**config.mk**
```make
export PLATFORM = asap7
export DESIGN_NAME = slurm16_memory_arbiter
export DESIGN_NICKNAME = d
export VERILOG_FILES = /design/src/rtl/slurm16_pkg.sv /design/src/rtl/slurm16_rr_select.sv /design/src/rtl/slurm16_memory_arbiter.sv
export SDC_FILE = /design/constraint.sdc
export NUM_CORES = 1
export LEC_CHECK = 0
export BUFFER_PORTS_ARGS = -buffer_cell BUFx2_ASAP7_75t_R
export CORE_MARGIN = 1
export CORE_UTILIZATION = 43
export CORNER = BC
export DETAILED_ROUTE_END_ITERATION = 10
export PLACE_DENSITY = 0.95
export REMOVE_ABC_BUFFERS = 1
export SLEW_MARGIN = 20
export SYNTH_ARGS = -nofsm -noshare
export SYNTH_HDL_FRONTEND = slang
export SYNTH_SLANG_ARGS = --single-unit
```
**constraint.sdc**
```tcl
# times in ps, capacitances in fF
create_clock -name CLK -period 435 [get_ports CLK]
set_clock_uncertainty 5 [all_clocks]
set_input_delay 65.25 -clock CLK [delete_from_list [all_inputs] [get_ports CLK]]
set_output_delay 65.25 -clock CLK [all_outputs]
set_load 10 [all_outputs]
```
**src/rtl/slurm16_pkg.sv**
```systemverilog
// Shared constants and types for the slurm16 memory subsystem.
package slurm16_pkg;

    localparam int unsigned BITS         = 16;
    localparam int unsigned ADDRESS_BITS = 16;

    // Fixed master assignment on the main memory arbiter
    localparam int unsigned PORT_CPU   = 0;
    localparam int unsigned PORT_GFX   = 1;
    localparam int unsigned PORT_AUDIO = 2;
    localparam int unsigned PORT_FLASH = 3;

    typedef enum logic [1:0] {
        StIdle    = 2'd0,
        StAccess  = 2'd1,
        StRespond = 2'd2
    } state_e;

endpackage

```
**src/rtl/slurm16_rr_select.sv**
```systemverilog
// Round-robin picker: first valid port after last_grant_i, wrapping modulo N_PORTS.
module slurm16_rr_select #(
    parameter int unsigned N_PORTS = 4
) (
    input  logic [N_PORTS-1:0] valid_i,
    input  logic [1:0]         last_grant_i,
    output logic               found_o,
    output logic [1:0]         index_o
);

    logic [3:0] valid_pad;
    logic [1:0] idx;
    logic       hit;
    logic [1:0] hit_idx;

    // Scan ports last_grant+1 .. last_grant+N_PORTS; unused upper ports stay zero
    always_comb begin
        valid_pad = 4'(valid_i);
        idx       = 2'd0;
        hit       = 1'b0;
        hit_idx   = 2'd0;
        for (int unsigned k = 1; k <= N_PORTS; k++) begin
            idx = 2'((32'(last_grant_i) + k) % N_PORTS);
            if (!hit && valid_pad[idx]) begin
                hit     = 1'b1;
                hit_idx = idx;
            end
        end
        found_o = hit;
        index_o = hit_idx;
    end

endmodule

```
**src/rtl/slurm16_memory_arbiter.sv**
```systemverilog
// Round-robin arbiter sharing one synchronous-read memory between up to four masters.
module slurm16_memory_arbiter
    import slurm16_pkg::*;
#(
    parameter int unsigned BITS         = slurm16_pkg::BITS,
    parameter int unsigned ADDRESS_BITS = slurm16_pkg::ADDRESS_BITS,
    parameter int unsigned N_PORTS      = 4
) (
    input  logic                            CLK,
    input  logic                            RSTb,
    input  logic [N_PORTS-1:0]              req_valid,
    input  logic [N_PORTS-1:0]              req_wr,
    input  logic [N_PORTS*ADDRESS_BITS-1:0] req_address,
    input  logic [N_PORTS*BITS-1:0]         req_data,
    output logic [N_PORTS-1:0]              req_ready,
    output logic [BITS-1:0]                 rdata,
    output logic [ADDRESS_BITS-1:0]         mem_address,
    output logic [BITS-1:0]                 mem_wdata,
    output logic                            mem_en,
    output logic                            mem_wr,
    input  logic [BITS-1:0]                 mem_rdata,
    output logic                            busy
);

    state_e               state_q, state_d;
    logic [1:0]           grant_q, last_grant_q;
    logic                 grant_latch;
    logic [N_PORTS-1:0]   ready_q, ready_d;
    logic [N_PORTS-1:0]   grant_onehot;
    logic [N_PORTS-1:0]   cand_valid;
    logic                 sel_found;
    logic [1:0]           sel_index;
    logic [3:0]           wr_pad;

    // Candidate set: the master being acknowledged in RESPOND may not win again
    always_comb begin
        grant_onehot = N_PORTS'(1) << grant_q;
        cand_valid   = (state_q == StRespond) ? (req_valid & ~grant_onehot) : req_valid;
    end

    slurm16_rr_select #(
        .N_PORTS (N_PORTS)
    ) u_rr_select (
        .valid_i      (cand_valid),
        .last_grant_i (last_grant_q),
        .found_o      (sel_found),
        .index_o      (sel_index)
    );

    // State, grant and ready registers
    always_ff @(posedge CLK or negedge RSTb) begin
        if (!RSTb) begin
            state_q      <= StIdle;
            grant_q      <= 2'(PORT_CPU);
            last_grant_q <= 2'(N_PORTS - 1);
            ready_q      <= '0;
        end else begin
            state_q <= state_d;
            ready_q <= ready_d;
            if (grant_latch) begin
                grant_q      <= sel_index;
                last_grant_q <= sel_index;
            end
        end
    end

    // Next-state logic; ready is loaded while leaving ACCESS so it is high in RESPOND
    always_comb begin
        state_d     = state_q;
        grant_latch = 1'b0;
        ready_d     = '0;
        unique case (state_q)
            StIdle: begin
                if (sel_found) begin
                    state_d     = StAccess;
                    grant_latch = 1'b1;
                end
            end
            StAccess: begin
                state_d = StRespond;
                ready_d = grant_onehot;
            end
            StRespond: begin
                if (sel_found) begin
                    state_d     = StAccess;
                    grant_latch = 1'b1;
                end else begin
                    state_d = StIdle;
                end
            end
            default: state_d = StIdle;
        endcase
    end

    // Memory-side mux from the grant register; read data is a straight pass-through
    always_comb begin
        wr_pad      = 4'(req_wr);
        mem_en      = (state_q == StAccess);
        mem_wr      = mem_en & wr_pad[grant_q];
        busy        = (state_q != StIdle);
        mem_address = req_address[int'(grant_q) * ADDRESS_BITS +: ADDRESS_BITS];
        mem_wdata   = req_data[int'(grant_q) * BITS +: BITS];
        rdata       = mem_rdata;
    end

    assign req_ready = ready_q;

endmodule

```
# Word-level counts from Yosys, hierarchy flattened
# Cells that the tools add are included.
[word_totals]
ff_bits = 10
inputBits = 154
out_inout_bits = 55
wordCells = 56
[classes]
add_sub_neg = 4
n_lt_le_gt_ge = 5
eq_ne = 3
n_shift = 3
n_mux = 25
bitwise_logic = 3
reduce_logical = 9
[ops]
columns = ["op", "n"]
rows = [
  ["$shiftx 64x7->16", 2],
  ["$lt 2x3->1 const B", 5],
  ["$mux 1", 12],
  ["$bmux 1 s2", 5],
  ["$mux 2", 5],
  ["$mux 4", 2],
  ["$pmux 2 s3", 1],
  ["$add 2x1->2 const B", 2],
  ["$add 2x2->2 const B", 2],
  ["$and 4x4->4", 1],
  ["$not 4->4", 1],
  ["$shl 1x2->4 const A", 1],
  ["$logic_and 1x1->1", 3],
  ["$logic_not 1->1", 3],
  ["$eq 2x1->1 const B", 1],
  ["$eq 2x2->1 const B", 1],
  ["$logic_not 2->1", 1],
  ["$ne 2x2->1 const B", 1],
  ["$reduce_bool 2->1", 1],
  ["$reduce_or 2->1", 1],
  ["$and 1x1->1", 1],
]

# Longest topological paths before layout
# Gate-level depths: netlist of run 1.
[depth]
word_depth = 18
ltp_mapped = 7
ltp_nobuf = 6

# Modules after synthesis
# From an unflattened synthesis of run 1, not the netlist that was laid out.
[hier_totals]
hier_cells = 329
area_unflattened_um2 = 31.653
[modules_own_cells]
columns = ["mod", "n_inst", "cells_per_inst", "area_per_inst_um2"]
rows = [
  ["slurm16_memory_arbiter", 1, 313, 30.356],
  ["slurm16_rr_select", 1, 16, 1.298],
]

# Least setup slack after synthesis of run 1
# No wires, ideal clock.
[synth_path]
path_kind = "register to output"
from = "register grant_q[0]"
to = "output port mem_address[10]"
t_arrival_ps = 162.6
t_required_ps = 364.8
path_slack_ps = 202.1
path_stages_with_launch = 7
path_buffers = 3
cell_sequence = "DFFASRHQNx1 BUFx4f BUFx2 BUFx2 AND2x2 AO21x1 OA21x2"
[synth_between]
elab_chain_cells = 1
[synth_rtl]
columns = ["item", "line_no", "source"]
rows = [
  ["from (decl)", "slurm16_memory_arbiter.sv:26", "logic [1:0] grant_q, last_grant_q;"],
  ["from (signal assigned)", "slurm16_memory_arbiter.sv:54", "grant_q <= 2'(PORT_CPU);"],
  ["from (signal assigned)", "slurm16_memory_arbiter.sv:61", "grant_q <= sel_index;"],
  ["$shiftx 64x7->16", "slurm16_memory_arbiter.sv:101", "mem_address = req_address[int'(grant_q) * ADDRESS_BITS +: ADDRESS_BITS];"],
  ["to (decl)", "slurm16_memory_arbiter.sv:17", "output logic [ADDRESS_BITS-1:0] mem_address,"],
]
# Every way passes these cells.

# Worst setup path after layout of run 1
[layout_path]
from = "register grant_q[0]"
to = "output port mem_wdata[14]"
[layout_between]
elab_chain_cells = 1
[layout_rtl]
columns = ["item", "line_no", "source"]
rows = [
  ["$shiftx 64x7->16", "slurm16_memory_arbiter.sv:102", "mem_wdata = req_data[int'(grant_q) * BITS +: BITS];"],
  ["to (decl)", "slurm16_memory_arbiter.sv:18", "output logic [BITS-1:0] mem_wdata,"],
]
# Every way passes these cells.

==> impl_metrics.toml, run 1 <==
[status]
outcome = "complete, no violations"

[floorplanning]
dieWidth_um = 10.18
die_h_um = 10.18
starting_utilization_of_the_core_area_pct = 43.58
num_io_pins = 209
num_rows = 30
coreArea_um2 = 66.05
die-area_um2 = 103.7

[power]
power_frac_comb_pct = 90.7
pwr_density_cell_mw_per_mm2 = 26200
power.switching_fraction_pct = 55.88
share_seq_of_total_power_pct = 6.5
p_int_uw = 479.7
vdd_ir_drop_max_mv = 5.443
clock_power_share_pct = 2.9
standby_leakage_power_nw = 26.59
p_sw_uw = 607.7

[route]
drc_errors = 0
detail_route.wl_per_cell_um = 1.738
m4WireLength_um = 190
ant_nets = 0
dr.pass1.iters = 4
detail_route.iter0.violations = 66
final_wirelength_um = 883
post_drt_via_cell_ratio = 6.152
vias = 3125
routed_length_on_m3_um = 375
wl_m2_um = 229

[clock_network]
cts_setup_buffers = 0
postCtsHoldBufs = 0
tritoncts.num_buffers = 3
clockRootBuffer = "BUFx2_ASAP7_75t_R"
htreeDepth = 1
cts.path.max_buffers = 2
clk_pin_slew_ps = 14
tritoncts = "built"
cts.repair.resized = 0
worstSkewPairLatency_ps = 29
clock_sinks = 10

[sta]
setup_viol = 0
post-route-period-util_pct = 75.79
slew_violations = 0
maxSlewHeadroom_pct = 37.67
period_minus_slack_ps = 329.7
tightestPinTransition_ps = 199.4
fin_ws_ps = 105.3
fin_hold_ws_ps = 30.18
fmax_mhz = 3033
final_hold_vios = 0
rsz_0062_raised_after_global_routing = "no"
timing.setup.tns_ps = 0

[grt]
number_of_global_route_vias_before_repair = 3280
maximum_number_of_pins_on_one_net_before_global_route_repair = 73
grt_first_pass_wirelength_mm = 1.379
groute.usage.overall_pct = 10.20
grt_remaining_overflow = 0

[finish]
area_growth_syn_to_layout_pct = 44.22
multi_input_area_um2 = 21.46
final_net_count = 603
n_fill_cell = 409
filler_free_cell_count_of_the_finished_design = 508
seqCellArea_um2 = 3.791
final_layout_size_suffix_gt1_share_pct = 73.88
postLayoutCellArea_um2 = 41.51
final_cell_mix = "BUFx2_ASAP7_75t_R (179), AO21x1_ASAP7_75t_R (71), AND2x2_ASAP7_75t_R (69)"
layout.cells.most_common = "BUFx2_ASAP7_75t_R"
diodes = 0

[worst_setup_path]
crit_path_start = "grant_q[0]"
critical_path.top_delay_family = "buffers and inverters"
reg2reg_setup_slack_ps = 161
cp.depth = 6
timing.setup.critical_path_class = "flop to output port"
worst_r2r_startpoint = "grant_q[0]"
worst_r2r_endpoint = "grant_q[0]"
timing.critical_path.fanout_max = 72
timing.critical_path.to = "mem_wdata[14]"
worst_setup_path_start_kind = "flop"
cpMaxStageDelayCell = "DFFASRHQNx1_ASAP7_75t_R"
worst_ep_required_time_ps = 365
crit_arrival_ps = 259
crit_path_cell_trace = "BUFx3, AND2x2, AO21x1, OR2x2, OA21x2, BUFx2"
reg2regPathDepth = 7
cp_bufs_invs = 2
cp_slowest_stage_delay_ps = 46
endpoint_kind = "output port"

[logic_synthesis]
synth_cell_types = 22
netlist_instances = 295
fraction_of_the_yosys_area_taken_by_sequential_cells_pct = 13.17
synth_area_leader_cell = "AO21x1_ASAP7_75t_R"
synth.cell_area_um2 = 28.78
yosys_warnings = 1
synth_area_per_cell_um2 = 0.09756
synth_area_leaders = "AO21x1_ASAP7_75t_R (22%), AND2x2_ASAP7_75t_R (21%), DFFASRHQNx1_ASAP7_75t_R (13%), OA21x2_ASAP7_75t_R (13%), OR2x2_ASAP7_75t_R (10%)"
synth-seq-cells = 10
synthDominantCellAreaShare_pct = 21.58

[place]
place_worst_setup_slack_ps = 150.5
dp.final_hpwl_um = 734.8
postPlaceCellArea_um2 = 41.12
placedCellCount = 504
port-buffer-count = 176
gpl.final_weighted_congestion = 0.5608

[flow_run]
timing.max_cap.violations = 0

[hold_path]
hold_class = "input port to async pin"
==> worst reg2reg max path: cells and delay by family (launching register included) <==
| family | cells | stage delay (ps) |
|---|---|---|
| AOI/OAI and AO/OA | 4 | 81 |
| buffers and inverters | 1 | 39 |
| DFF | 1 | 46 |
| and+or+nand+nor | 2 | 100 |
==> metal layers <==
layer / vias up / track usage [%]
M1: 1266 / -
M6: 2 / 1.744
M3: 274 / 20.31
M5: 16 / 3.359
M4: 103 / 9.032
M2: 1464 / 16.50
M7: - / 0
==> final cells by class <==
type	instances	area share, %
flip-flops and latches	10	9.132
clock buffers	4	0.9484
repair buffers	178	31.33
inverters	14	1.616
multi-input cells	232	51.70
tie cells	10	1.054
well taps	60	4.215
==> registers in the layout, summed over array words and instances, names as in the netlist <==
register / flops
grant_q: 2
last_grant_q: 2
state_q: 2
req_ready: 4
==> cell usage after synthesis <==
master	count
AND2x2_ASAP7_75t_R	69
AND3x1_ASAP7_75t_R	5
AND4x1_ASAP7_75t_R	2
AO21x1_ASAP7_75t_R	71
AO31x2_ASAP7_75t_R	1
AOI21x1_ASAP7_75t_R	1
BUFx2_ASAP7_75t_R	37
BUFx4f_ASAP7_75t_R	1
DFFASRHQNx1_ASAP7_75t_R	10
INVx1_ASAP7_75t_R	11
INVx2_ASAP7_75t_R	2
INVx3_ASAP7_75t_R	1
NAND2x1_ASAP7_75t_R	2
NOR2x1_ASAP7_75t_R	1
OA211x2_ASAP7_75t_R	4
OA21x2_ASAP7_75t_R	36
OA221x2_ASAP7_75t_R	1
OA31x2_ASAP7_75t_R	1
OR2x2_ASAP7_75t_R	34
OR3x1_ASAP7_75t_R	1
OR4x1_ASAP7_75t_R	3
TIEHIx1_ASAP7_75t_R	1
==> power groups by stage <==
stage	Combinational [mW]	Clock (mW)	Sequential (mW)
floorplan	0.781	0	0.111
finish	0.986	0.0311	0.0705
global route	1.01	0.0322	0.0714
detailed placement	0.985	0	0.0713
CTS	0.987	0.0312	0.0705
global placement	0.976	0	0.0705
==> how the worst min path moves through the flow <==
| stage | cells past startpoint | slack [ps] | endpoint |
|---|---|---|---|
| 2_1_floorplan | 0 | 34 | last_grant_q[0] |
| 3_3_place_gp | 1 | 55 | state_q[1] |
| 3_5_place_dp | 1 | 55 | state_q[1] |
| 4_1_cts | 1 | 30 | req_ready[0] |
| 5_1_grt | 1 | 31 | req_ready[0] |
| 6_report | 1 | 30 | req_ready[3] |
==> cell families (layout without fill, tap and decap cells) <==
kind of cell           after synthesis  in the layout  share of synthesized area (%)
other                                1             10                         0.1520
and+or+nand+nor                    117            117                          35.82
buffers and inverters               52            196                          12.11
AOI/OAI and AO/OA                  115            115                          38.75
DFF                                 10             10                          13.17
==> per-stage QoR <==
step / util (%) / total power, mW
after floorplan: - / 0.8924
after global placement: 62.25 / 1.047
after detailed placement: 62.25 / 1.057
after CTS: 62.85 / 1.088
after global routing: 62.85 / 1.118
final: 62.85 / 1.087
Note: power is estimated with default switching activity, not from simulation.
==> inputs of run 2 (changes only) <==
- CORE_UTILIZATION: 43 -> 40
- PLACE_DENSITY: 0.95 -> 0.94
- clock period: 435 -> 340 ps (I/O delays scaled with it)
==> run 2 against run 1 <==
Global-route usage shrank 0.51 points. First-iteration DRC count shrank 42%. Core utilization shrank 3.5 points. Critical path depth is the same. Die area grew 6.0%. Sequential power grew 28%. Final cell count grew 0.98%. Critical endpoint is now mem_wdata[2].
==> impl_metrics.toml, run 2 (synthesis results as in run 1) <==
[finish]
final_layout_size_suffix_gt1_share_pct = 74.06
final_cell_mix = "BUFx2_ASAP7_75t_R (179), AO21x1_ASAP7_75t_R (71), AND2x2_ASAP7_75t_R (69)"
layout.cells.most_common = "BUFx2_ASAP7_75t_R"
largest_register_ffs = 4
diodes = 0
filler_free_cell_count_of_the_finished_design = 513
final_net_count = 606
n_fill_cell = 397
area_growth_syn_to_layout_pct = 45.34
post-route-util_pct = 59.33

[hold_path]
hold_class = "input port to async pin"

[worst_setup_path]
timing.critical_path.fanout_max = 38
endpoint_kind = "output port"
worst_r2r_endpoint = "grant_q[0]"
crit_path_start = "grant_q[0]"
crit_path_cell_trace = "BUFx3, AND2x2, AO21x1, OR2x2, OA21x2, BUFx2"
cp.depth = 6
cp_bufs_invs = 2
cpMaxStageDelayCell = "DFFASRHQNx1_ASAP7_75t_R"
cp_slowest_stage_delay_ps = 49
reg2reg_setup_slack_ps = 103
timing.critical_path.to = "mem_wdata[2]"
worst_setup_path_start_kind = "flop"
critical_path.top_delay_family = "buffers and inverters"
worst_ep_required_time_ps = 284
timing.setup.critical_path_class = "flop to output port"
worst_r2r_startpoint = "grant_q[1]"
reg2regPathDepth = 6
crit_arrival_ps = 224

[route]
post_drt_via_cell_ratio = 6.170
drc_errors = 0
dr.pass1.iters = 3
vias = 3165
detail_route.iter0.violations = 38
final_wirelength_um = 911
detail_route.wl_per_cell_um = 1.776
ant_nets = 0

[grt]
groute.usage.overall_pct = 9.688
grt_first_pass_wirelength_mm = 1.382
maximum_number_of_pins_on_one_net_before_global_route_repair = 42
number_of_global_route_vias_before_repair = 3218
grt_remaining_overflow = 0

[floorplanning]
die_h_um = 10.48
starting_utilization_of_the_core_area_pct = 40.82
die-area_um2 = 109.9
num_io_pins = 209
num_rows = 31
dieWidth_um = 10.48
coreArea_um2 = 70.51

[sta]
fmax_mhz = 3576
maxSlewHeadroom_pct = 69.51
period_minus_slack_ps = 279.7
tightestPinTransition_ps = 97.58
slew_violations = 0
rsz_0062_raised_after_global_routing = "no"
setup_viol = 0
post-route-period-util_pct = 82.26
final_hold_vios = 0

[flow_run]
timing.max_cap.violations = 0

[place]
dp.final_hpwl_um = 758.9
gpl.final_weighted_congestion = 0.5969
placedCellCount = 509
port-buffer-count = 176

[power]
power_mw = 1.389
standby_leakage_power_nw = 26.79
pwr_density_cell_mw_per_mm2 = 33210
vdd_ir_drop_max_mv = 5.909

[clock_network]
clockRootBuffer = "BUFx2_ASAP7_75t_R"
clk_pin_slew_ps = 15
worstSkewPairLatency_ps = 30
tritoncts.num_buffers = 3
cts.repair.resized = 0
htreeDepth = 1
cts_setup_buffers = 0
tritoncts = "built"
postCtsHoldBufs = 0
clock_sinks = 10
cts.path.max_buffers = 2

[status]
outcome = "complete, no violations"
## run 2: changes by cell type in the layout (fill, tap and decap cells not counted), sizes merged
cell,previous run,this run
BUF,182,185
## run 2: cell type report
cell class / instances / area (um^2) / share of cell area (%)
multi-input combinational: 232 / 21.46 / 51.31
timing repair buffer: 181 / 13.27 / 31.72
sequential: 10 / 3.791 / 9.062
tap: 62 / 1.808 / 4.322
inverter: 14 / 0.6707 / 1.603
tie: 10 / 0.4374 / 1.046
clock buffer: 4 / 0.3937 / 0.9411
## run 2: per-stage QoR
stage                     area [um^2]  setup slack, ps  hold slack [ps]  setup TNS (ps)
after detailed placement        41.44            95.84            50.86               0
after global routing            41.83            53.46            14.09               0
after floorplan                 26.36           -79.16            20.21           -2416
after CTS                       41.83            61.54            15.24               0
after global placement          41.44            95.91            50.89               0
final                           41.83            60.32            14.88               0
## run 2: per-layer routing
layer / GRT usage, % / vias up / wire length [um]
M6: 3.925 / 6 / 35
M7: 0 / - / 0
M5: 6.195 / 26 / 114
M2: 15.25 / 1474 / 242
M3: 18.11 / 253 / 385
M4: 6.245 / 134 / 132
M1: - / 1272 / -
## run 2: worst min path at each step
| stage | from | to | slack [ps] | depth (start not counted) |
|---|---|---|---|---|
| 3_5_place_dp | RSTb | grant_q[1] | 51 | 1 |
| 4_1_cts | RSTb | req_ready[3] | 15 | 1 |
| 2_1_floorplan | RSTb | last_grant_q[0] | 20 | 0 |
| 5_1_grt | RSTb | req_ready[3] | 14 | 1 |
| 3_3_place_gp | RSTb | grant_q[1] | 51 | 1 |
| 6_report | RSTb | req_ready[3] | 15 | 1 |
## run 2: report_power, final
part	total (mW)	switching, mW	internal [mW]
clock network	0.0411	0.0162	0.0249
logic	1.26	0.742	0.516
registers	0.0904	0.0211	0.0693
==> inputs of run 3 (changes only) <==
- ABC_AREA: default -> 1
- CORE_UTILIZATION: 40 -> 36
- PLACE_DENSITY: 0.94 -> 0.93
- clock period: 340 -> 283 ps (I/O delays scaled with it)
==> run 3 against run 2 <==
Sequential cell count did not move. Synthesized area fell by 21%. Register-to-register slack got worse by 42 ps. Critical path depth rose by 1. Sequential share of layout area rose by 1.3 points. Via count fell by 14%. Core utilization fell by 0.24 points. Routed wire length fell by 2.7%. Non-clock buffer count rose by 5. Critical path type unchanged.
==> impl_metrics.toml, run 3 <==
[clock_network]
tritoncts = "built"
htreeDepth = 1
clk_pin_slew_ps = 15
clockRootBuffer = "BUFx2_ASAP7_75t_R"
tritoncts.num_buffers = 3
cts.path.max_buffers = 2
postCtsHoldBufs = 0
worstSkewPairLatency_ps = 29
clock_sinks = 10

[sta]
timing.setup.tns_ps = 0
post-route-period-util_pct = 96.91
final_hold_vios = 0
rsz_0062_raised_after_global_routing = "no"
maxSlewHeadroom_pct = 80.42
fmax_mhz = 3646
setup_viol = 0
tightestPinTransition_ps = 62.65
slew_violations = 0
period_minus_slack_ps = 274.3

[finish]
final_net_count = 512
seqCellArea_um2 = 3.791
layout.cells.most_common = "BUFx2_ASAP7_75t_R"
diodes = 0
final_cell_mix = "BUFx2_ASAP7_75t_R (179), AO22x1_ASAP7_75t_R (34), AO221x1_ASAP7_75t_R (32)"
final_layout_size_suffix_gt1_share_pct = 57.98
largest_register_ffs = 4
n_fill_cell = 338
multi_input_area_um2 = 15.79
area_growth_syn_to_layout_pct = 60.65

[logic_synthesis]
synth_area_leader_cell = "AO221x1_ASAP7_75t_R"
netlist_instances = 189
fraction_of_the_yosys_area_taken_by_sequential_cells_pct = 16.58
synth.cell_area_um2 = 22.86
synth_area_leaders = "AO221x1_ASAP7_75t_R (20%), AO22x1_ASAP7_75t_R (20%), DFFASRHQNx1_ASAP7_75t_R (17%), BUFx2_ASAP7_75t_R (9.2%), NAND2x1_ASAP7_75t_R (8.4%)"
synth_top_cells_by_count = "AO22x1_ASAP7_75t_R (34), AO221x1_ASAP7_75t_R (32), BUFx2_ASAP7_75t_R (29)"
ffs_w_async_s_r_synth_pct = 100.0
yosys_warnings = 1
ys.flop_type = "DFFASRHQNx1_ASAP7_75t_R"
synth_area_per_cell_um2 = 0.1210
synth_most_common_cell = "AO22x1_ASAP7_75t_R"
synth_cell_types = 22
synth-seq-cells = 10
synthDominantCellAreaShare_pct = 20.41

[floorplanning]
coreArea_um2 = 62.15
starting_utilization_of_the_core_area_pct = 36.78
num_rows = 29
num_io_pins = 209
dieWidth_um = 9.968
die_h_um = 9.968
die-area_um2 = 99.36

[place]
port-buffer-count = 176
dp.final_hpwl_um = 760.8
gpl.final_weighted_congestion = 0.6020

[grt]
grt_first_pass_wirelength_mm = 1.313
grt_remaining_overflow = 0
maximum_number_of_pins_on_one_net_before_global_route_repair = 35
groute.usage.overall_pct = 10.38
number_of_global_route_vias_before_repair = 2784

[route]
detail_route.iter0.violations = 61
detail_route.wl_per_cell_um = 2.135
post_drt_via_cell_ratio = 6.593
drc_errors = 0
dr.pass1.iters = 4
vias = 2736
final_wirelength_um = 886
ant_nets = 0

[worst_setup_path]
crit_path_cell_trace = "INVx2, NAND2x1, INVx1, BUFx4f, AO22x1, AO221x1, BUFx2"
crit_arrival_ps = 227
timing.setup.critical_path_class = "flop to output port"
worst_setup_path_start_kind = "flop"
critical_path.top_delay_family = "buffers and inverters"
timing.critical_path.fanout_max = 34
cpMaxStageDelayCell = "DFFASRHQNx1_ASAP7_75t_R"
endpoint_kind = "output port"
cp_bufs_invs = 4
worst_ep_required_time_ps = 236
cp_slowest_stage_delay_ps = 53

[flow_run]
timing.max_cap.violations = 0

[hold_path]
hold_class = "input port to async pin"

[status]
outcome = "complete, no violations"
## run 3: changes by cell type after synthesis, sizes merged, moves of 32 or more
cell / delta
AO22: +34
AND2: -65
AO21: -70
OA21: -34
OR2: -34
AO221: +32
## run 3: cells by family (layout without fill, tap and decap cells)
| family | Yosys count | count (layout) | synth area share (%) |
|---|---|---|---|
| xor+xnor | 1 | 1 | 0.7015 |
| simple gates | 42 | 42 | 17.73 |
| compound gates | 87 | 87 | 50.64 |
| buf+inv | 48 | 207 | 14.16 |
| flops | 10 | 10 | 16.58 |
| other cells | 1 | 10 | 0.1913 |
## run 3: area by class of cell
cell class	count	share of cell area, %
Tie cell	10	1.191
Multi-Input combinational cell	130	42.99
Sequential cell	10	10.32
Tap cell	58	4.605
Clock buffer	4	1.072
Inverter	17	2.422
Timing Repair Buffer	186	37.40
## run 3: worst paths after layout
kind / start / to / slack, ps / depth (start not counted)
max reg2reg: state_q[0] / grant_q[0] / 61 / 8
max in group asynchronous: RSTb / last_grant_q[1] / 242 / 1
max: grant_q[0] / mem_wdata[12] / 9 / 7
min in group CLK: state_q[1] / state_q[1] / 45 / 2
min reg2reg: state_q[1] / state_q[1] / 45 / 2
min: RSTb / state_q[0] / 7 / 1
## run 3: stage by stage
step / hold slack [ps] / utilization, % / cell area [um^2] / cells / worst slack, ps
after floorplan: 11.66 / - / 20.91 / 167 / 35.13
after global placement: 42.35 / 57.85 / 35.95 / 407 / 42.76
after detailed placement: 42.11 / 57.85 / 35.95 / 407 / 40.81
after CTS: 7.362 / 58.48 / 36.35 / 411 / 6.910
after global routing: 7.141 / 59.09 / 36.73 / 415 / 1.082
final: 7.061 / 59.09 / 36.73 / 415 / 8.740
## run 3: routing by layer
metal,global-route usage (%),vias up,wire length (um)
M1,-,1031,-
M2,16.62,1269,205
M3,18.22,300,345
M4,10.81,122,207
M5,5.527,14,117
M6,1.124,0,10
M7,0,-,0
## run 3: repair_timing
action,4_1_cts,5_1_grt
setup endpoints to repair,0,21
gates resized for setup,0,1
setup buffers,0,4
## run 3: worst register-to-register path: cells and delay by family (launching register included)
| family | cells | stage delay (ps) |
|---|---|---|
| simple gates | 4 | 72 |
| compound gates | 4 | 71 |
| flops | 1 | 60 |
Power of run 3 is not shown: default switching activity piles up to over one toggle a cycle in this logic, so the estimate is an artifact.
